The PDK used here is ASAP7 with modified .lib files: the timing, capacitance and power values were changed, while the .lef, .gds and wire RC files are unchanged. All results below are for the modified .lib, and differ from what the original PDK gives.

[config.mk]
export PLATFORM = asap7
export DESIGN_NAME = hazard_scoreboard_unit
export DESIGN_NICKNAME = d
export VERILOG_FILES = /design/src/rtl/hazard_scoreboard_unit.sv
export SDC_FILE = /design/constraint.sdc
export NUM_CORES = 1
export LEC_CHECK = 0
export BUFFER_PORTS_ARGS = -buffer_cell BUFx4_ASAP7_75t_R
export CAP_MARGIN = 20
export CELL_PAD_IN_SITES_DETAIL_PLACEMENT = 0
export CELL_PAD_IN_SITES_GLOBAL_PLACEMENT = 1
export CORE_MARGIN = 2.5
export CORE_UTILIZATION = 50
export CORNER = TC
export DETAILED_ROUTE_END_ITERATION = 10
export PLACE_DENSITY_LB_ADDON = 0.1
export SYNTH_ARGS = -nofsm -noshare
export SYNTH_HDL_FRONTEND = slang
export SYNTH_SLANG_ARGS = --single-unit
export TC_NLDM_LIB_FILES = /design/modified/asap7sc7p5t_AO_RVT_TT_nldm_211120.lib /design/modified/asap7sc7p5t_INVBUF_RVT_TT_nldm_220122.lib /design/modified/asap7sc7p5t_OA_RVT_TT_nldm_211120.lib /design/modified/asap7sc7p5t_SIMPLE_RVT_TT_nldm_211120.lib /design/modified/asap7sc7p5t_SEQ_RVT_TT_nldm_220123.lib
[constraint.sdc]
# times in ps, capacitances in fF
create_clock -name clk -period 680 [get_ports clk]
set_input_delay 102 -clock clk [delete_from_list [all_inputs] [get_ports clk]]
set_output_delay 102 -clock clk [all_outputs]
set_load 1 [all_outputs]
[src/rtl/hazard_scoreboard_unit.sv]
// Hazard controller: shadow pipe of destination tags after ID, driving EX forwarding selects,
// load-use stalls, branch flushes and multi-cycle EX freezes, with saturating event counters.
module hazard_scoreboard_unit #(
  parameter int NUM_REGS   = 32,
  parameter int PIPE_DEPTH = 3,
  parameter int LOAD_STAGE = 2,
  parameter int CNT_W      = 16,
  parameter int RW         = $clog2(NUM_REGS),
  parameter int FW         = $clog2(PIPE_DEPTH)
) (
  input  logic             clk,
  input  logic             rst,
  input  logic             id_valid_i,
  input  logic [RW-1:0]    id_rs1_i,
  input  logic [RW-1:0]    id_rs2_i,
  input  logic             id_use_rs1_i,
  input  logic             id_use_rs2_i,
  input  logic [RW-1:0]    id_rd_i,
  input  logic             id_reg_write_i,
  input  logic             id_mem_read_i,
  input  logic             ex_branch_tkn_i,
  input  logic             ex_stall_i,
  output logic             pc_write_o,
  output logic             ifid_write_o,
  output logic             ifid_flush_o,
  output logic             idex_bubble_o,
  output logic [FW-1:0]    fwd_a_o,
  output logic [FW-1:0]    fwd_b_o,
  output logic [CNT_W-1:0] stall_cnt_o,
  output logic [CNT_W-1:0] flush_cnt_o
);

  typedef struct packed {
    logic          v;
    logic [RW-1:0] rd;
    logic          rw;
    logic          ld;
    logic [RW-1:0] rs1;
    logic [RW-1:0] rs2;
    logic          u1;
    logic          u2;
  } entry_t;

  entry_t           e_q [PIPE_DEPTH];
  entry_t           e_d [PIPE_DEPTH];
  entry_t           id_entry_s;
  logic             flush_s;
  logic             luse_s;
  logic             stall_s;
  logic [FW-1:0]    fwd_a_s;
  logic [FW-1:0]    fwd_b_s;
  logic [CNT_W-1:0] stall_cnt_q, stall_cnt_d;
  logic [CNT_W-1:0] flush_cnt_q, flush_cnt_d;

  // Load results only become forwardable once they reach LOAD_STAGE.
  function automatic logic fwd_hit(input entry_t src, input int k, input logic [RW-1:0] rs);
    return src.v && src.rw && (src.rd != '0) && (src.rd == rs) && (!src.ld || (k >= LOAD_STAGE));
  endfunction

  always_comb begin
    id_entry_s = {id_valid_i, id_rd_i, id_reg_write_i, id_mem_read_i,
                  id_rs1_i, id_rs2_i, id_use_rs1_i, id_use_rs2_i};
    luse_s = 1'b0;
    for (int s = 0; s < PIPE_DEPTH; s++) begin
      luse_s = luse_s | ((s < LOAD_STAGE - 1) && e_q[s].v && e_q[s].ld && e_q[s].rw &&
                         (e_q[s].rd != '0) &&
                         ((id_use_rs1_i && (e_q[s].rd == id_rs1_i)) ||
                          (id_use_rs2_i && (e_q[s].rd == id_rs2_i))));
    end
    luse_s  = luse_s & id_valid_i;
    flush_s = ex_branch_tkn_i & ~ex_stall_i;
    stall_s = ~flush_s & (ex_stall_i | luse_s);
  end

  always_comb begin
    e_d[0] = '0;
    for (int k = 1; k < PIPE_DEPTH; k++) begin
      e_d[k] = e_q[k-1];
    end
    if (flush_s) begin
      e_d[0] = '0;
    end else if (ex_stall_i) begin
      e_d[0] = e_q[0];
      e_d[1] = '0;
    end else if (luse_s) begin
      e_d[0] = '0;
    end else begin
      e_d[0] = id_entry_s;
    end
    stall_cnt_d = (stall_s && (stall_cnt_q != '1)) ? stall_cnt_q + CNT_W'(1) : stall_cnt_q;
    flush_cnt_d = (flush_s && (flush_cnt_q != '1)) ? flush_cnt_q + CNT_W'(1) : flush_cnt_q;
  end

  // Scan from the oldest stage down so the youngest matching producer wins.
  always_comb begin
    fwd_a_s = '0;
    fwd_b_s = '0;
    for (int k = PIPE_DEPTH - 1; k >= 1; k--) begin
      fwd_a_s = (e_q[0].u1 && fwd_hit(e_q[k], k, e_q[0].rs1)) ? FW'(k) : fwd_a_s;
      fwd_b_s = (e_q[0].u2 && fwd_hit(e_q[k], k, e_q[0].rs2)) ? FW'(k) : fwd_b_s;
    end
  end

  always_comb begin
    pc_write_o    = 1'b1;
    ifid_write_o  = 1'b1;
    ifid_flush_o  = 1'b0;
    idex_bubble_o = 1'b0;
    fwd_a_o       = e_q[0].v ? fwd_a_s : '0;
    fwd_b_o       = e_q[0].v ? fwd_b_s : '0;
    if (rst) begin
      pc_write_o    = 1'b0;
      ifid_write_o  = 1'b0;
      ifid_flush_o  = 1'b1;
      idex_bubble_o = 1'b1;
      fwd_a_o       = '0;
      fwd_b_o       = '0;
    end else if (flush_s) begin
      ifid_flush_o  = 1'b1;
      idex_bubble_o = 1'b1;
    end else if (ex_stall_i) begin
      pc_write_o    = 1'b0;
      ifid_write_o  = 1'b0;
    end else if (luse_s) begin
      pc_write_o    = 1'b0;
      ifid_write_o  = 1'b0;
      idex_bubble_o = 1'b1;
    end else begin
      pc_write_o    = 1'b1;
      ifid_write_o  = 1'b1;
    end
  end

  always_ff @(posedge clk or posedge rst) begin
    if (rst) begin
      for (int k = 0; k < PIPE_DEPTH; k++) begin
        e_q[k] <= '0;
      end
      stall_cnt_q <= '0;
      flush_cnt_q <= '0;
    end else begin
      e_q         <= e_d;
      stall_cnt_q <= stall_cnt_d;
      flush_cnt_q <= flush_cnt_d;
    end
  end

  assign stall_cnt_o = stall_cnt_q;
  assign flush_cnt_o = flush_cnt_q;

endmodule

[asap7_excerpts/config.mk]
# Some lines of asap7/config.mk
# A value set with ?= is a default, which the design's own settings replace.
export DONT_USE_CELLS          = *x1p*_ASAP7* *xp*_ASAP7*
export DONT_USE_CELLS          += SDF* ICG*
export MIN_ROUTING_LAYER       ?= M2
export MIN_CLK_ROUTING_LAYER   ?= M4
export MAX_ROUTING_LAYER       ?= M7
[asap7_excerpts/tech.lef]
# Some lines of asap7/lef/asap7_tech_1x_201209.lef
LAYER M1
  TYPE ROUTING ;
  DIRECTION VERTICAL ;
  PITCH 0.036 ;
  WIDTH 0.018 ;
END M1
LAYER M2
  TYPE ROUTING ;
  DIRECTION HORIZONTAL ;
  WIDTH 0.018 ;
  PITCH 0.045 0.036 ;
END M2
LAYER M3
  TYPE ROUTING ;
  DIRECTION VERTICAL ;
  PITCH 0.036 ;
  WIDTH 0.018 ;
END M3
LAYER M4
  TYPE ROUTING ;
  DIRECTION HORIZONTAL ;
  PITCH 0.048 ;
  WIDTH 0.024 ;
END M4
LAYER M5
  TYPE ROUTING ;
  DIRECTION VERTICAL ;
  PITCH 0.048 ;
  WIDTH 0.024 ;
END M5
LAYER M6
  TYPE ROUTING ;
  DIRECTION HORIZONTAL ;
  PITCH 0.064 ;
  WIDTH 0.032 ;
END M6
LAYER M7
  TYPE ROUTING ;
  DIRECTION VERTICAL ;
  PITCH 0.064 ;
  WIDTH 0.032 ;
  TYPE ROUTING ;
  DIRECTION VERTICAL ;
END M7
# Some lines of asap7/lef/asap7sc7p5t_28_R_1x_220121a.lef
SITE asap7sc7p5t
  CLASS CORE ;
  SIZE 0.054 BY 0.270 ;
END asap7sc7p5t
[asap7_excerpts/setRC.tcl]
# Some lines of asap7/setRC.tcl
# Resistance in kohm and capacitance in fF, per um of wire. Final timing uses extracted values instead.
set_layer_rc -layer M2 -resistance 4.62311E-02 -capacitance 1.84542E-01
set_layer_rc -layer M3 -resistance 3.63251E-02 -capacitance 1.53955E-01
set_layer_rc -layer M4 -resistance 2.03083E-02 -capacitance 1.89434E-01
set_layer_rc -layer M5 -resistance 1.93005E-02 -capacitance 1.71593E-01
set_layer_rc -layer M6 -resistance 1.18619E-02 -capacitance 1.76146E-01
set_layer_rc -layer M7 -resistance 1.25311E-02 -capacitance 1.47030E-01
set_wire_rc -signal -resistance 3.23151E-02 -capacitance 1.73323E-01
set_wire_rc -clock -resistance 5.13971E-02 -capacitance 1.44549E-01
[asap7_excerpts/modified/cells.lib]
/* modified .lib (not the original values) */
/* Excerpt of the modified library that the flow read. It holds, for a selection of cell families,
   the type with the most instances after synthesis (run 1). It also covers part of the worst setup
   path after layout (run 1). Some of that path's arcs have their delay table, with only the index
   points near the path's slews and loads. Of an arc's conditions, only those that set its delay on
   the path are kept. The other tables are samples, cut to their first index points. Units and
   nominal conditions, the same in each file, are given once. Everything else is left out. */
/* /design/modified/asap7sc7p5t_AO_RVT_TT_nldm_211120.lib (modified) */
library (asap7sc7p5t_AO_RVT_TT_nldm_211120) {
  delay_model : table_lookup;
  capacitive_load_unit (1,ff);
  leakage_power_unit : "1pW";
  time_unit : "1ps";
  voltage_unit : "1V";
  nom_voltage : 0.7;
  lu_table_template (delay_template_7x7_x1) {
    variable_1 : input_net_transition;
    variable_2 : total_output_net_capacitance;
  }
  cell (AO22x1_ASAP7_75t_R) {
    area : 0.13122;
    leakage_power () {
      value : 248.962;
    }
    pin (Y) {
      direction : output;
      function : "(A1 * A2) + (B1 * B2)";
      max_capacitance : 46.08;
    }
    pin (A1) {
      direction : input;
      capacitance : 0.28743;
    }
    pin (A2) {
      direction : input;
      capacitance : 0.314604;
    }
    pin (B1) {
      direction : input;
      capacitance : 0.305638;
    }
    pin (B2) {
      direction : input;
      capacitance : 0.32605;
    }
  }
  cell (AO32x1_ASAP7_75t_R) {
    area : 0.11664;
    pin (Y) {
      direction : output;
      function : "(A1 * A2 * A3) + (B1 * B2)";
      max_capacitance : 46.08;
      timing () {
        related_pin : "B1";
        timing_sense : positive_unate;
        timing_type : combinational;
        when : "(A1 * A2 * !A3 * B2)";
        cell_rise (delay_template_7x7_x1) {
          index_1 ("10, 20");
          index_2 ("1.44, 2.88");
          values ( \
            "40.8309, 50.4331", \
            "45.239, 54.8659" \
          );
        }
      }
    }
    pin (A1) {
      direction : input;
      capacitance : 0.386847;
    }
    pin (A2) {
      direction : input;
      capacitance : 0.320991;
    }
    pin (A3) {
      direction : input;
      capacitance : 0.358302;
    }
    pin (B1) {
      direction : input;
      capacitance : 0.341149;
    }
    pin (B2) {
      direction : input;
      capacitance : 0.308872;
    }
  }
  cell (AOI21x1_ASAP7_75t_R) {
    area : 0.11664;
    pin (Y) {
      direction : output;
      function : "(!A1 * !B) + (!A2 * !B)";
      max_capacitance : 23.04;
      timing () {
        related_pin : "A1";
        timing_sense : negative_unate;
        timing_type : combinational;
        cell_fall (delay_template_7x7_x1) {
          index_1 ("20, 40, 80");
          index_2 ("5.76, 11.52");
          values ( \
            "39.4066, 62.9545", \
            "49.29, 72.7426", \
            "64.866, 92.2643" \
          );
        }
      }
    }
    pin (A1) {
      direction : input;
      capacitance : 0.85664;
    }
    pin (A2) {
      direction : input;
      capacitance : 0.741733;
    }
    pin (B) {
      direction : input;
      capacitance : 0.873465;
    }
  }
}
/* /design/modified/asap7sc7p5t_INVBUF_RVT_TT_nldm_220122.lib (modified) */
library (asap7sc7p5t_INVBUF_RVT_TT_nldm_211120) {
  lu_table_template (delay_template_7x7_x1) {
    variable_1 : input_net_transition;
    variable_2 : total_output_net_capacitance;
  }
  power_lut_template (power_template_7x7_x1) {
    variable_1 : input_transition_time;
    variable_2 : total_output_net_capacitance;
  }
  cell (BUFx2_ASAP7_75t_R) {
    area : 0.0729;
    leakage_power () {
      value : 300.137;
    }
    pin (Y) {
      direction : output;
      function : "A";
      max_capacitance : 92.16;
    }
    pin (A) {
      direction : input;
      capacitance : 0.486194;
    }
  }
  cell (BUFx4_ASAP7_75t_R) {
    area : 0.10206;
    pin (Y) {
      direction : output;
      function : "A";
      max_capacitance : 184.32;
      timing () {
        related_pin : "A";
        timing_sense : positive_unate;
        timing_type : combinational;
        cell_fall (delay_template_7x7_x1) {
          index_1 ("10, 20, 40");
          index_2 ("2.88, 5.76");
          values ( \
            "32.6361, 36.8776", \
            "36.8228, 41.0789", \
            "45.5266, 49.7774" \
          );
        }
      }
    }
    pin (A) {
      direction : input;
      capacitance : 0.490263;
    }
  }
  cell (INVx1_ASAP7_75t_R) {
    area : 0.04374;
    leakage_power () {
      value : 113.061;
    }
    pin (Y) {
      direction : output;
      function : "!A";
      max_capacitance : 46.08;
      timing () {
        related_pin : "A";
        timing_sense : negative_unate;
        timing_type : combinational;
        cell_rise (delay_template_7x7_x1) {
          index_1 ("5, 10, 20");
          index_2 ("0.72, 1.44");
          values ( \
            "8.01229, 11.4158", \
            "10.0913, 13.4744", \
            "13.4481, 17.7116" \
          );
        }
      }
      internal_power () {
        related_pin : "A";
        rise_power (power_template_7x7_x1) {
          index_1 ("5, 10, 20");
          index_2 ("0.72, 1.44, 2.88");
          values ( \
            "0.117929, 0.121014, 0.123099", \
            "0.11275, 0.115661, 0.116552", \
            "0.110934, 0.112774, 0.116432" \
          );
        }
      }
    }
    pin (A) {
      direction : input;
      capacitance : 0.619928;
    }
  }
}
/* /design/modified/asap7sc7p5t_OA_RVT_TT_nldm_211120.lib (modified) */
library (asap7sc7p5t_OA_RVT_TT_nldm_211120) {
  lu_table_template (delay_template_7x7_x1) {
    variable_1 : input_net_transition;
    variable_2 : total_output_net_capacitance;
  }
  cell (OAI21x1_ASAP7_75t_R) {
    area : 0.11664;
    leakage_power () {
      value : 218.533;
    }
    pin (Y) {
      direction : output;
      function : "(!A1 * !A2) + (!B)";
      max_capacitance : 46.08;
      timing () {
        related_pin : "A1";
        timing_sense : negative_unate;
        timing_type : combinational;
        cell_rise (delay_template_7x7_x1) {
          index_1 ("5, 10, 20");
          index_2 ("0.72, 1.44, 2.88");
          values ( \
            "12.2946, 15.6859, 22.4163", \
            "14.0998, 17.5251, 24.298", \
            "17.8443, 21.4474, 28.2438" \
          );
        }
      }
    }
    pin (A1) {
      direction : input;
      capacitance : 1.05678;
    }
    pin (A2) {
      direction : input;
      capacitance : 0.904872;
    }
    pin (B) {
      direction : input;
      capacitance : 1.18816;
    }
  }
}
/* /design/modified/asap7sc7p5t_SIMPLE_RVT_TT_nldm_211120.lib (modified) */
library (asap7sc7p5t_SIMPLE_RVT_TT_nldm_211120) {
  lu_table_template (delay_template_7x7_x1) {
    variable_1 : input_net_transition;
    variable_2 : total_output_net_capacitance;
  }
  power_lut_template (power_template_7x7_x1) {
    variable_1 : input_transition_time;
    variable_2 : total_output_net_capacitance;
  }
  cell (AND2x2_ASAP7_75t_R) {
    area : 0.08748;
    leakage_power () {
      value : 221.683;
    }
    pin (Y) {
      direction : output;
      function : "(A * B)";
      max_capacitance : 92.16;
    }
    pin (A) {
      direction : input;
      capacitance : 0.367328;
    }
    pin (B) {
      direction : input;
      capacitance : 0.400005;
    }
  }
  cell (AND4x1_ASAP7_75t_R) {
    area : 0.10206;
    pin (Y) {
      direction : output;
      function : "(A * B * C * D)";
      max_capacitance : 46.08;
      timing () {
        related_pin : "B";
        timing_sense : positive_unate;
        timing_type : combinational;
        cell_rise (delay_template_7x7_x1) {
          index_1 ("10, 20, 40");
          index_2 ("0.72, 1.44, 2.88");
          values ( \
            "37.2024, 42.5208, 51.4575", \
            "39.9948, 45.3004, 54.2243", \
            "45.6133, 50.9814, 59.7596" \
          );
        }
      }
    }
    pin (A) {
      direction : input;
      capacitance : 0.451911;
    }
    pin (B) {
      direction : input;
      capacitance : 0.419916;
    }
    pin (C) {
      direction : input;
      capacitance : 0.417471;
    }
    pin (D) {
      direction : input;
      capacitance : 0.431512;
    }
  }
  cell (NAND2x1_ASAP7_75t_R) {
    area : 0.08748;
    leakage_power () {
      value : 216.228;
    }
    pin (Y) {
      direction : output;
      function : "(!A) + (!B)";
      max_capacitance : 46.08;
      timing () {
        related_pin : "A";
        timing_sense : negative_unate;
        timing_type : combinational;
        cell_rise (delay_template_7x7_x1) {
          index_1 ("5, 10, 20");
          index_2 ("0.72, 1.44, 2.88");
          values ( \
            "14.6317, 18.8112, 26.9631", \
            "17.0504, 21.3671, 29.4918", \
            "22.2085, 26.4438, 34.6692" \
          );
        }
      }
    }
    pin (A) {
      direction : input;
      capacitance : 0.802048;
    }
    pin (B) {
      direction : input;
      capacitance : 0.802168;
    }
  }
  cell (NOR2x1_ASAP7_75t_R) {
    area : 0.08748;
    leakage_power () {
      value : 150.996;
    }
    pin (Y) {
      direction : output;
      function : "(!A * !B)";
      max_capacitance : 46.08;
      timing () {
        related_pin : "A";
        timing_sense : negative_unate;
        timing_type : combinational;
        cell_rise (delay_template_7x7_x1) {
          index_1 ("5, 10");
          index_2 ("0.72, 1.44");
          values ( \
            "9.30614, 12.1194", \
            "10.8138, 13.6492" \
          );
        }
      }
    }
    pin (A) {
      direction : input;
      capacitance : 0.941278;
    }
    pin (B) {
      direction : input;
      capacitance : 0.956149;
    }
  }
  cell (OR4x1_ASAP7_75t_R) {
    area : 0.10206;
    leakage_power () {
      value : 143.9;
    }
    pin (Y) {
      direction : output;
      function : "(A) + (B) + (C) + (D)";
      max_capacitance : 46.08;
      timing () {
        related_pin : "A";
        timing_sense : positive_unate;
        timing_type : combinational;
        cell_rise (delay_template_7x7_x1) {
          index_1 ("5, 10");
          index_2 ("0.72, 1.44");
          values ( \
            "16.6007, 20.3715", \
            "18.6854, 22.4384" \
          );
        }
      }
    }
    pin (A) {
      direction : input;
      capacitance : 0.447131;
    }
    pin (B) {
      direction : input;
      capacitance : 0.413891;
    }
    pin (C) {
      direction : input;
      capacitance : 0.410833;
    }
    pin (D) {
      direction : input;
      capacitance : 0.425424;
    }
  }
  cell (TIEHIx1_ASAP7_75t_R) {
    area : 0.04374;
    leakage_power () {
      value : 1.30648;
    }
    pin (H) {
      direction : output;
      function : "1";
    }
  }
  cell (XNOR2x2_ASAP7_75t_R) {
    area : 0.16038;
    leakage_power () {
      value : 454.151;
    }
    pin (Y) {
      direction : output;
      function : "(A * B) + (!A * !B)";
      max_capacitance : 92.16;
      internal_power () {
        related_pin : "B";
        when : "!A";
        rise_power (power_template_7x7_x1) {
          index_1 ("5, 10");
          index_2 ("1.44, 2.88, 5.76");
          values ( \
            "0.548454, 0.557232, 0.565859", \
            "0.54402, 0.552434, 0.560745" \
          );
        }
      }
    }
    pin (A) {
      direction : input;
      capacitance : 0.904569;
    }
    pin (B) {
      direction : input;
      capacitance : 0.874524;
    }
  }
  cell (XOR2x2_ASAP7_75t_R) {
    area : 0.16038;
    pin (Y) {
      direction : output;
      function : "(A * !B) + (!A * B)";
      max_capacitance : 92.16;
      timing () {
        related_pin : "A";
        timing_sense : negative_unate;
        timing_type : combinational;
        when : "B";
        cell_rise (delay_template_7x7_x1) {
          index_1 ("40, 80, 160");
          index_2 ("1.44, 2.88");
          values ( \
            "60.3968, 65.8335", \
            "71.095, 76.5033", \
            "86.489, 91.9193" \
          );
        }
      }
    }
    pin (A) {
      direction : input;
      capacitance : 0.856378;
    }
    pin (B) {
      direction : input;
      capacitance : 0.903989;
    }
  }
}
/* /design/modified/asap7sc7p5t_SEQ_RVT_TT_nldm_220123.lib (modified) */
library (asap7sc7p5t_SEQ_RVT_TT_nldm_220123) {
  lu_table_template (delay_template_7x7) {
    variable_1 : input_net_transition;
    variable_2 : total_output_net_capacitance;
  }
  power_lut_template (passive_power_template_7x1) {
    variable_1 : input_transition_time;
  }
  cell (DFFASRHQNx1_ASAP7_75t_R) {
    area : 0.37908;
    leakage_power () {
      value : 467.459;
    }
    pin (QN) {
      direction : output;
      function : "IQN";
      max_capacitance : 46.08;
      timing () {
        related_pin : "CLK";
        timing_sense : non_unate;
        timing_type : rising_edge;
        cell_fall (delay_template_7x7) {
          index_1 ("20, 40, 80");
          index_2 ("2.88, 5.76");
          values ( \
            "122.197, 144.897", \
            "131.776, 154.482", \
            "145.669, 168.381" \
          );
        }
      }
    }
    pin (CLK) {
      direction : input;
      capacitance : 0.435125;
      internal_power () {
        when : "(!D * !RESETN * !SETN * !QN)";
        rise_power (passive_power_template_7x1) {
          index_1 ("5, 10");
          values ( \
            "0.472615, 0.467471" \
          );
        }
      }
    }
    pin (D) {
      direction : input;
      capacitance : 0.527978;
    }
    pin (RESETN) {
      direction : input;
      capacitance : 0.695403;
    }
    pin (SETN) {
      direction : input;
      capacitance : 1.01468;
    }
    ff (IQN,IQNN) {
      clear : "!SETN";
      clocked_on : "CLK";
      next_state : "!D";
      preset : "!RESETN";
    }
  }
}
Results with the modified .lib:
==> Word-level counts from Yosys, hierarchy flattened <==
Cells that the tools add are included.
{ "word_totals": {"input_bits": 24, "out_inout_bits": 40, "regBits": 67, "romBits": 0, "word_cells": 84, "memories": 0, "ramBits": 0, "latch_bits": 0} }
{ "classes": {"bitwise": 6, "muxes": 23, "mul": 0, "n_lt_le_gt_ge": 0, "reduce_logical": 27, "div_mod_pow": 0, "n_addsub": 2, "shift": 0, "eq_ne": 9} }
{ "op_table": {"columns": ["op", "n"], "rows": [
  ["$mux 20", 5],
  ["$add 16x1->16 const B", 2],
  ["$ne 16x16->1 const B", 2],
  ["$eq 5x5->1", 6],
  ["$logic_and 1x1->1", 22],
  ["$mux 2", 8],
  ["$reduce_bool 5->1", 3],
  ["$mux 1", 10],
  ["$and 1x1->1", 3],
  ["$ne 2x1->1 const B", 1],
  ["$not 1->1", 2],
  ["$logic_not 1->1", 1],
  ["$logic_or 1x1->1", 1],
  ["$or 1x1->1", 1]
]} }

==> Logic depth before layout (Yosys ltp) <==
Gate-level depths: netlist (run 1).
{ "logic_depth": {"ltp_word": 9, "mapped_depth": 8, "depth_no_buf": 6} }

==> Worst setup path before layout (run 1) <==
OpenSTA, ideal clock, no wires.
{ "synth_path": {"path_type": "in2out", "from": "input rst", "to": "output pc_write_o", "slack_ps": 157.8, "cell_stages": 3, "required_ps": 578.0, "arrival_time_ps": 420.2, "path_buffers": 1, "path_cell_list": "INVx1 -> AND2x2 -> BUFx2"} }
{ "synth_via": {"elab_chain_len": 1} }
{ "synth_lines": {"columns": ["item", "line", "rtl"], "rows": [
  ["start, declared", "12", "input logic rst,"],
  ["$mux 1", null, null],
  ["end, declared", "23", "output logic pc_write_o,"]
]} }
Every way passes these cells.

==> Worst setup path in the final report (run 1) <==
{ "layout_path": {"from": "register e_q[56] (netlist bit)", "to": "output pc_write_o"} }
{ "layout_via": {"elab_chain_len": 9, "word_cells_on_any_way": 13, "classes_between": "2 x eq/ne; 4 x mux; 1 x bitwise; 6 x reduce/logical"} }
{ "layout_lines": {"columns": ["item", "line", "rtl"], "rows": [
  ["start, declared", "44", "entry_t e_q [PIPE_DEPTH];"],
  ["start signal, assigned by index", "137", "e_q[k] <= '0;"],
  ["start signal, assigned", "142", "e_q <= e_d;"],
  ["$eq 5x5->1 (on tied branches)", "67, 68", null],
  ["$logic_and 1x1->1 (on tied branches)", "67, 68", null],
  ["$logic_or 1x1->1", "67", "((id_use_rs1_i && (e_q[s].rd == id_rs1_i)) ||"],
  ["$logic_and 1x1->1 *", "66", "(e_q[s].rd != '0) &&"],
  ["$and 1x1->1 *", "70", "luse_s = luse_s & id_valid_i;"],
  ["$mux 1 *", "124", "end else if (luse_s) begin"],
  ["$mux 1 *", "121", "end else if (ex_stall_i) begin"],
  ["$mux 1 *", "118", "end else if (flush_s) begin"],
  ["$mux 1 *", "111", "if (rst) begin"]
]} }
Mark *: on every way between the ends. The rest lies on a longest branch, timed or not.

==> Use of the excerpt's cells after synthesis (run 1) <==
{ "synth_cells_by_type": {"columns": ["cell", "n", "total_area_um2"], "rows": [
  ["INVx1", 69, 3.018],
  ["DFFASRHQNx1", 67, 25.398],
  ["XNOR2x2", 32, 5.132],
  ["BUFx2", 30, 2.187],
  ["AO22x1", 21, 2.756],
  ["XOR2x2", 18, 2.887],
  ["OR4x1", 16, 1.633],
  ["NOR2x1", 16, 1.400],
  ["AND2x2", 10, 0.875],
  ["AND4x1", 7, 0.714],
  ["OAI21x1", 5, 0.583],
  ["NAND2x1", 2, 0.175],
  ["AO32x1", 1, 0.117],
  ["AOI21x1", 1, 0.117],
  ["TIEHIx1", 1, 0.044],
  ["other types (9)", 43, 4.432],
  ["all cells", 339, 51.467]
]} }

==> Slew, load and delay along the final worst setup path (run 1) <==
Extracted parasitics: loads include the wires, and delays are computed at the effective capacitance, not at the whole load.
{ "layout_launch": {"path_type": "reg2out", "launch_clock_arrival_ps": 73.8} }
{ "layout_arcs": {"columns": ["cell", "arc", "edge_in_out", "input_wire_delay_ps", "in_slew_ps", "output_load_fF", "arc_delay_ps"], "rows": [
  ["DFFASRHQNx1", "CLK to QN", "rise to fall", 0.0, 41.4, 4.27, 143.1],
  ["XOR2x2", "A to Y", "fall to rise", 0.2, 82.8, 0.59, 68.5],
  ["AND4x1", "B to Y", "rise to rise", 0.1, 15.0, 0.43, 36.5],
  ["AO32x1", "B1 to Y", "rise to rise", 0.0, 15.2, 2.19, 48.0],
  ["AOI21x1", "A1 to Y", "rise to fall", 0.3, 38.1, 6.57, 51.1],
  ["AND2x2", "B to Y", "fall to fall", 1.3, 75.1, 1.16, 48.8],
  ["BUFx4", "A to Y", "fall to fall", 0.0, 14.5, 1.43, 32.4]
]} }
{ "layout_capture": {"arrival_time_ps": 504.3, "required_ps": 578.0, "slack_ps": 73.7} }

Results with the modified .lib:
==> results of run 1 <==
-- power groups by stage --
stage / logic (W) / registers, W / clock network (W)
global route: 0.000152 / 0.000242 / 0.000160
CTS: 0.000147 / 0.000240 / 0.000156
global placement: 0.000146 / 0.000246 / 0
detailed placement: 0.000147 / 0.000247 / 0
finish: 0.000145 / 0.000240 / 0.000155
floorplan: 0.0000851 / 0.000243 / 0
-- per-layer routing --
metal	track usage	share of wire
M2	0.111	0.36
M3	0.0992	0.46
M4	0.0272	0.12
M5	0.0232	0.057
M6	0	0
M7	0	0
-- sequential cells by signal (all words and copies together), names as in the netlist --
| signal | cells |
|---|---|
| stall_cnt_o | 16 |
| e_d | 8 |
| flush_cnt_o | 16 |
| e_q | 27 |
-- per-stage QoR --
step | hold WS (ps) | instances
floorplan | 81.3 | 405
global placement | 83.2 | 511
detailed placement | 84.2 | 511
CTS | 43.0 | 527
global route | 36.3 | 527
finish | 45.9 | 527
-- synthesized netlist by cell type (all sizes together) --
library cell / n / share of area
INV: 69 / 0.059
DFFASRHQN: 67 / 0.49
XNOR2: 34 / 0.11
BUF: 30 / 0.042
AO22: 21 / 0.054
XOR2: 18 / 0.056
NOR2: 16 / 0.027
OR3: 16 / 0.027
OR4: 16 / 0.032
AND2: 10 / 0.017
OR5: 9 / 0.020
AND4: 7 / 0.014
AND5: 5 / 0.011
AO21: 5 / 0.0085
OAI21: 5 / 0.011
AND3: 2 / 0.0034
NAND2: 2 / 0.0034
OR2: 2 / 0.0034
AO32: 1 / 0.0023
AOI21: 1 / 0.0023
NOR3: 1 / 0.0031
OA21: 1 / 0.0020
TIEHI: 1 / 0.00085
-- kinds of logic after synthesis --
group / after synthesis
buffers and inverters: 99
other: 1
XOR/XNOR: 52
flip-flops: 67
AO/OA/AOI/OAI: 34
AND/OR/NAND/NOR: 86
-- final timing paths --
path	from	end	slack (ps)
max	e_q[56]$_DFFE_PP0P_	pc_write_o	74
min	id_rd_i[3]	e_q[57]$_DFFE_PP0P_	46
max reg2reg	flush_cnt_o[1]$_DFFE_PP0P_	flush_cnt_o[13]$_DFFE_PP0P_	173
min reg2reg	e_d[13]$_DFF_PP0_	e_q[13]$_DFF_PP0_	76
max in group asynchronous	rst	stall_cnt_o[6]$_DFFE_PP0P_	533
min in group asynchronous	rst	stall_cnt_o[10]$_DFFE_PP0P_	68
-- final cells by class --
class / count / area share
Clock inverter: 2 / 0.00254
Inverter: 69 / 0.0480
Sequential cell: 67 / 0.402
Tap cell: 72 / 0.0332
Clock buffer: 14 / 0.0349
Timing Repair Buffer: 64 / 0.103
Multi-Input combinational cell: 172 / 0.330
Tie cell: 67 / 0.0464
==> flow_summary.toml, run 1 <==
[outcome]
status = "finished clean"

[timing]
worst_pin_slew_ps = 239
setup_viol_count_final = 0
fin_crit_sh = 0.892
slew_headroom = 0.252
max_freq_mhz = 1650
rsz0062_at_grt = "no"
drv_slew = 0
hold_violations = 0
min_period_ps = 606
setup_slack_ps = 73.7
fin_skew_ps = 8.28
fin_tns_setup_ps = 0

[clocking]
clk_transition_reported_paths_ps = 41
cts_sinks = 67
root_buffer = "BUFx2"
cts_tree = "built"
cts_resized = 0
clk_latency_ps = 74
cts.htree.levels = 3
clock_tree.buffer_depth = 2
cts_setup_buffers = 0
hold_buffers = 0
numCtsBuffers = 9

[finish]
fin_area_um2 = 63.2
n_fill_cell = 530
diodes = 0
layout_common_cells = "INVx1 (68), DFFASRHQNx1 (67), TIEHIx1 (67)"
drive_gt1_frac = 0.316
final_nets = 474
syn_to_final_growth_pct = 22.7
mostFrequentLayoutCell = "INVx1"
seqCellArea_um2 = 25.4
fin_util = 0.643
multi_input_area_um2 = 20.8

[drt]
wl_m3_um = 457
dr.pass1.iters = 4
vias = 3233
wl_m4_um = 118
drtIter0Drc = 85
wl_per_cell_um = 1.87
wl_m2_um = 354
ant_nets = 0
drcViolationCount = 0
viasPerCell = 6.13
drt-total-wl_um = 986

[power_and_ir_drop]
swShare = 0.194
power_density_mw_per_mm2 = 8540
p_switching_w = 0.000105
p_seq_frac = 0.445
power_frac_clock = 0.287
p_comb_frac = 0.268
power.total_w = 0.000540
p_int_w = 0.000435
peakVddDrop_mv = 3.48
p_leak_nw = 79.6

[critical_path]
worstPathCellList = "XOR2x2 > AND4x1 > AO32x1 > AOI21x1 > AND2x2 > BUFx4"
cp.arrival_ps = 504
slowest_delay_ps = 143
slowest_stage = "DFFASRHQNx1"
critical_path_class = "reg2out"
cp-end-kind = "output port"
crit_path_max_fanout = 11
crit_buf_inv = 1
cp_num_cells = 6
required_ps = 578
critPathTopFamily = "flip-flops"
r2r_cells = 6
cp-start-kind = "flip-flop"

[yosys]
yosys_warnings = 1
synth-seq-cells = 67
synth_area_per_cell_um2 = 0.152
synthSimpleGateAreaFrac = 0.162
syn-cell-area_um2 = 51.5
ys_seq_area_frac = 0.493
synth_compound_area_frac = 0.0799
yosysUniqueCellTypes = 24
synth_xor_area_frac = 0.163
synthAdderAreaFrac = 0
synth_comb_area_leader = "XOR/XNOR gates"
netlist_instances = 339

[global_route]
grt_pass1_vias = 3048
grt_start_max_net_pins = 68
grt_pass1_wl_um = 1560
grt-ovfl-total = 0
grtUsageTotal = 0.0529

[placed_design]
dp_hpwl_um = 783
place_area_um2 = 60.8
io_buffer_count = 63
gp_congestion = 0.565
dpl_worst_slack_ps = 171

[floorplan]
start_util = 0.524
die-area_um2 = 229
die_h_um = 15.1
die_w_um = 15.1
core_area_um2 = 98.2
num_rows = 36
ios = 64

[run]
maxCapViolCount = 0

[min_path]
min_path_type = "in2reg"
hold_depth = 2
Power figures use the tool's default switching activity.
==> run 2, diff against run 1 <==
--- a/config.mk
+++ b/config.mk
@@ -13,6 +13,7 @@
 export CORE_UTILIZATION = 50
 export CORNER = TC
 export DETAILED_ROUTE_END_ITERATION = 10
+export MAX_ROUTING_LAYER = M5
 export PLACE_DENSITY_LB_ADDON = 0.1
 export SYNTH_ARGS = -nofsm -noshare
 export SYNTH_HDL_FRONTEND = slang
Results with the modified .lib:
==> run 2 against run 1 <==
Global-route usage increased by 1.6 points. Maximum frequency grew 0.13%. Register-to-register slack barely moved. Critical path depth did not move. Non-clock buffer count stayed put. Critical path type unchanged. Worst setup slack better by 0.81 ps. Highest routed layer unchanged. Combinational power barely moved.
==> flow_summary.toml, run 2 (synthesis gave the netlist of run 1 again) <==
[finish]
drive_gt1_frac = 0.316
layout_common_cells = "INVx1 (68), DFFASRHQNx1 (67), TIEHIx1 (67)"
diodes = 0
syn_to_final_growth_pct = 22.7
top_register = "e_q"
final_nets = 474
largest_register_ffs = 27
mostFrequentLayoutCell = "INVx1"
fin_util = 0.643

[floorplan]
die_h_um = 15.1
ios = 64
die_w_um = 15.1
num_rows = 36
core_area_um2 = 98.2
start_util = 0.524
die-area_um2 = 229

[timing]
hold_violations = 0
max_freq_mhz = 1650
fin_tns_setup_ps = 0
min_period_ps = 606
rsz0062_at_grt = "no"
fin_crit_sh = 0.890
worst_pin_slew_ps = 216
setup_viol_count_final = 0
fin_skew_ps = 8.08
slew_headroom = 0.326
drv_slew = 0

[critical_path]
cp-start-kind = "flip-flop"
slowest_stage = "DFFASRHQNx1"
critical_path_class = "reg2out"
r2r_cells = 6
r2r-end = "flush_cnt_o[13]$_DFFE_PP0P_"
worstReg2RegStart = "flush_cnt_o[0]$_DFFE_PP0P_"
worstPathCellList = "XOR2x2 > AND4x1 > AO32x1 > AOI21x1 > AND2x2 > BUFx4"
cp.arrival_ps = 503
crit_path_max_fanout = 11
required_ps = 578
ff2ff_setup_slack_ps = 174
cp-end-kind = "output port"
slowest_delay_ps = 142

[clocking]
cts.htree.levels = 3
cts_tree = "built"
clk_latency_ps = 75
hold_buffers = 0
cts_sinks = 67
cts_resized = 0
root_buffer = "BUFx2"
numCtsBuffers = 9
clock_tree.buffer_depth = 2
clk_transition_reported_paths_ps = 43
cts_setup_buffers = 0

[drt]
drcViolationCount = 0
vias = 3224
wl_m4_um = 106
wl_m2_um = 367
drtIter0Drc = 77
dr.pass1.iters = 2
drt-total-wl_um = 984
ant_nets = 0
wl_per_cell_um = 1.87
viasPerCell = 6.12
wl_m3_um = 461

[outcome]
status = "finished clean"

[power_and_ir_drop]
p_comb_frac = 0.268
p_leak_nw = 79.6
swShare = 0.194
p_switching_w = 0.000105
p_seq_frac = 0.445
power_density_mw_per_mm2 = 8540
p_int_w = 0.000435
peakVddDrop_mv = 3.61
power_frac_clock = 0.287

[placed_design]
dp_hpwl_um = 784
io_buffer_count = 63
gp_congestion = 0.630

[run]
maxCapViolCount = 0

[min_path]
min_path_type = "in2reg"
worstHoldStart = "id_rd_i[3]"
min_to = "e_q[57]$_DFFE_PP0P_"
hold_depth = 2

[global_route]
grt_pass1_wl_um = 1550
grt_start_max_net_pins = 68
grt-ovfl-total = 0
grt_pass1_vias = 3022
grtUsageTotal = 0.0687
run 2: layer usage:
metal | global-route usage | share of wire | up-vias
M3 | 0.0993 | 0.47 | 181
M6 | - | 0 | 0
M7 | - | 0 | -
M1 | - | - | 1236
M2 | 0.114 | 0.37 | 1761
M5 | 0.0188 | 0.050 | 0
M4 | 0.0267 | 0.11 | 46
run 2: worst max-delay path by stage:
stage	slack, ps	from	to	cells past startpoint
after floorplan	158	rst	pc_write_o	3
after CTS	71	e_q[57]$_DFFE_PP0P_	pc_write_o	6
after global placement	178	e_q[57]$_DFFE_PP0P_	ifid_write_o	6
after detailed placement	170	e_q[58]$_DFFE_PP0P_	pc_write_o	6
after global routing	53	e_q[57]$_DFFE_PP0P_	ifid_write_o	6
final	74	e_q[57]$_DFFE_PP0P_	ifid_write_o	6
run 2: critical path: cells and delay by family (launching register included):
kind / cells / cell delay, ps
flops: 1 / 142
compound gates: 2 / 98
simple gates: 2 / 86
xor+xnor: 1 / 68
buf+inv: 1 / 32
run 2: final cells by class:
type                       count  area, µm²
multi-input combinational    172       20.8
tie                           67       2.93
timing repair buffer          64       6.52
clock inverter                 2      0.160
sequential                    67       25.4
tap                           72       2.10
fill                         545       35.0
inverter                      69       3.03
clock buffer                  14       2.20
run 2: power groups by stage:
stage,Combinational (W),Sequential [W],Clock [W]
final,0.000145,0.000240,0.000155
after global routing,0.000152,0.000242,0.000160
after CTS,0.000147,0.000240,0.000156
after detailed placement,0.000147,0.000246,0
after global placement,0.000146,0.000246,0
after floorplan,0.0000851,0.000243,0
run 2: through the flow:
stage | cell area, µm² | total power, W | setup WS [ps] | cells | hold slack [ps]
finish | 63.2 | 0.000540 | 74.5 | 527 | 44.0
global route | 63.2 | 0.000554 | 52.7 | 527 | 36.5
CTS | 63.2 | 0.000543 | 70.7 | 527 | 42.8
detailed placement | 60.8 | 0.000393 | 170 | 511 | 84.6
global placement | 60.8 | 0.000392 | 178 | 511 | 83.2
floorplan | 54.4 | 0.000328 | 158 | 405 | 81.3
==> run 3, diff against run 2 <==
--- a/config.mk
+++ b/config.mk
@@ -10,8 +10,9 @@
 export CELL_PAD_IN_SITES_DETAIL_PLACEMENT = 0
 export CELL_PAD_IN_SITES_GLOBAL_PLACEMENT = 1
 export CORE_MARGIN = 2.5
-export CORE_UTILIZATION = 50
+export CORE_UTILIZATION = 51
 export CORNER = TC
+export CTS_BUF_LIST = BUFx4_ASAP7_75t_R
 export DETAILED_ROUTE_END_ITERATION = 10
 export MAX_ROUTING_LAYER = M5
 export PLACE_DENSITY_LB_ADDON = 0.1
==> constraint.sdc (replaced) <==
# times in ps, capacitances in fF
create_clock -name clk -period 680 [get_ports clk]
set_input_delay 0 -clock clk [delete_from_list [all_inputs] [get_ports clk]]
set_output_delay 0 -clock clk [all_outputs]
set_load 1 [all_outputs]
Results with the modified .lib:
==> run 3 against run 2 <==
Global-route usage increased by 0.44 points. Critical path type is now reg2reg. Utilization increased by 4.5 points. Register-to-register slack about the same. Non-clock buffer count increased by 63. Highest routed layer unchanged. Final area increased by 5.9%. Hold slack got worse by 42 ps. Cell count increased by 12%. First-iteration DRC count increased by 5.2%. Clock-buffer cell count decreased by 3.
==> flow_summary.toml, run 3 (synthesis gave the netlist of run 1 again) <==
[outcome]
status = "finished clean"

[timing]
slew_headroom = 0.318
fin_skew_ps = 4.02
fin_crit_sh = 0.746
min_period_ps = 507
whs_ps = 1.68
fin_tns_setup_ps = 0
setup_slack_ps = 173
hold_violations = 0
drv_slew = 0
max_freq_mhz = 1970
rsz0062_at_grt = "no"
setup_viol_count_final = 0
worst_pin_slew_ps = 218

[clocking]
clock_tree.buffer_depth = 2
cts_resized = 0
cts_sinks = 67
cts_tree = "built"
cts.htree.levels = 3
root_buffer = "BUFx4"
clk_transition_reported_paths_ps = 25
numCtsBuffers = 9
clk_latency_ps = 71

[run]
maxCapViolCount = 0

[global_route]
grtUsageTotal = 0.0731
grt_pass1_wl_um = 1650
grt_start_max_net_pins = 68
grt-ovfl-total = 0
grt_pass1_vias = 3309

[finish]
largest_register_ffs = 27
fin_area_um2 = 66.9
instances_no_fill = 590
mostFrequentLayoutCell = "BUFx4"
diodes = 0
top_register = "e_q"
layout_common_cells = "BUFx4 (74), INVx1 (68), DFFASRHQNx1 (67), TIEHIx1 (67), BUFx2 (63)"
final_nets = 537
syn_to_final_growth_pct = 29.9
drive_gt1_frac = 0.400

[critical_path]
cp-end-kind = "flip-flop"
cp.arrival_ps = 549
r2r-end = "flush_cnt_o[13]$_DFFE_PP0P_"
cp-start-kind = "flip-flop"
slowest_stage = "DFFASRHQNx1"
worstReg2RegStart = "flush_cnt_o[1]$_DFFE_PP0P_"
r2r_cells = 6
critical_path_class = "reg2reg"
crit_path_max_fanout = 5
worstPathCellList = "OR3x1 > OR5x1 > OR3x1 > OR5x1 > OR4x1 > XNOR2x1"
ff2ff_setup_slack_ps = 173
required_ps = 722
slowest_delay_ps = 125

[placed_design]
dp.cells = 511
dp_hpwl_um = 774
gp_congestion = 0.612
dpl_worst_slack_ps = 173
place_area_um2 = 60.8
io_buffer_count = 63

[drt]
wl_per_cell_um = 1.75
drtIter0Drc = 81
vias = 3496
drcViolationCount = 0
dr.pass1.iters = 4
ant_nets = 0
viasPerCell = 5.93
drt-total-wl_um = 1040

[floorplan]
ios = 64
die-area_um2 = 226
num_rows = 36
core_area_um2 = 97.1
start_util = 0.530
die_w_um = 15.0
die_h_um = 15.0

[power_and_ir_drop]
power_density_mw_per_mm2 = 7360
peakVddDrop_mv = 2.92
p_leak_nw = 86.6

[min_path]
min_path_type = "in2async"
-- run 3: cell types whose count changed in the layout (fill, tap and decap cells not counted), sizes merged --
cell,previous run,this run
BUF,78,138
INV,71,74
-- run 3: metrics by stage --
stage / util / power, W
after floorplan: - / 0.000328
after global placement: 0.626 / 0.000391
after detailed placement: 0.626 / 0.000393
after CTS: 0.689 / 0.000494
after global routing: 0.689 / 0.000505
final: 0.689 / 0.000492
-- run 3: how the worst max path moves through the flow --
stage	from	endpoint	slack, ps
3_5_place_dp	flush_cnt_o[1]$_DFFE_PP0P_	flush_cnt_o[13]$_DFFE_PP0P_	173
5_1_grt	e_q[54]$_DFFE_PP0P_	pc_write_o	166
6_report	flush_cnt_o[1]$_DFFE_PP0P_	flush_cnt_o[13]$_DFFE_PP0P_	173
2_1_floorplan	flush_cnt_o[1]$_DFFE_PP0P_	flush_cnt_o[13]$_DFFE_PP0P_	194
4_1_cts	flush_cnt_o[1]$_DFFE_PP0P_	flush_cnt_o[13]$_DFFE_PP0P_	175
3_3_place_gp	flush_cnt_o[1]$_DFFE_PP0P_	flush_cnt_o[13]$_DFFE_PP0P_	181
-- run 3: final cells by class --
type	instances	area [µm²]
timing repair buffer	127	11.1
inverter	69	3.03
multi-input combinational	172	20.8
clock inverter	5	0.350
sequential	67	25.4
fill	520	30.2
tap	72	2.10
clock buffer	11	1.12
tie	67	2.93
-- run 3: layer usage --
metal	routed length [µm]	part of all wire	track usage
M6	0	0	-
M3	508	0.49	0.112
M5	43	0.042	0.0206
M7	0	0	-
M2	376	0.36	0.116
M4	107	0.10	0.0255
-- run 3: what timing repair did --
item | in CTS | in global routing
hold buffers | 63 | 0
setup endpoints to repair | 0 | 0
endpoints found under the hold margin | 95 | 0
setup buffers | 0 | 0
-- run 3: critical path, delay by kind of cell (launching register included) --
kind                      cells  cell delay (ps)
xor gates and xnor gates      1               21
DFF                           1              125
and+or+nand+nor               5              329
-- run 3: power breakdown --
part,internal (W),switching (W),total (W)
combinational,0.000113,0.0000428,0.000156
sequential,0.000219,0.0000220,0.000241
clock,0.0000545,0.0000403,0.0000947
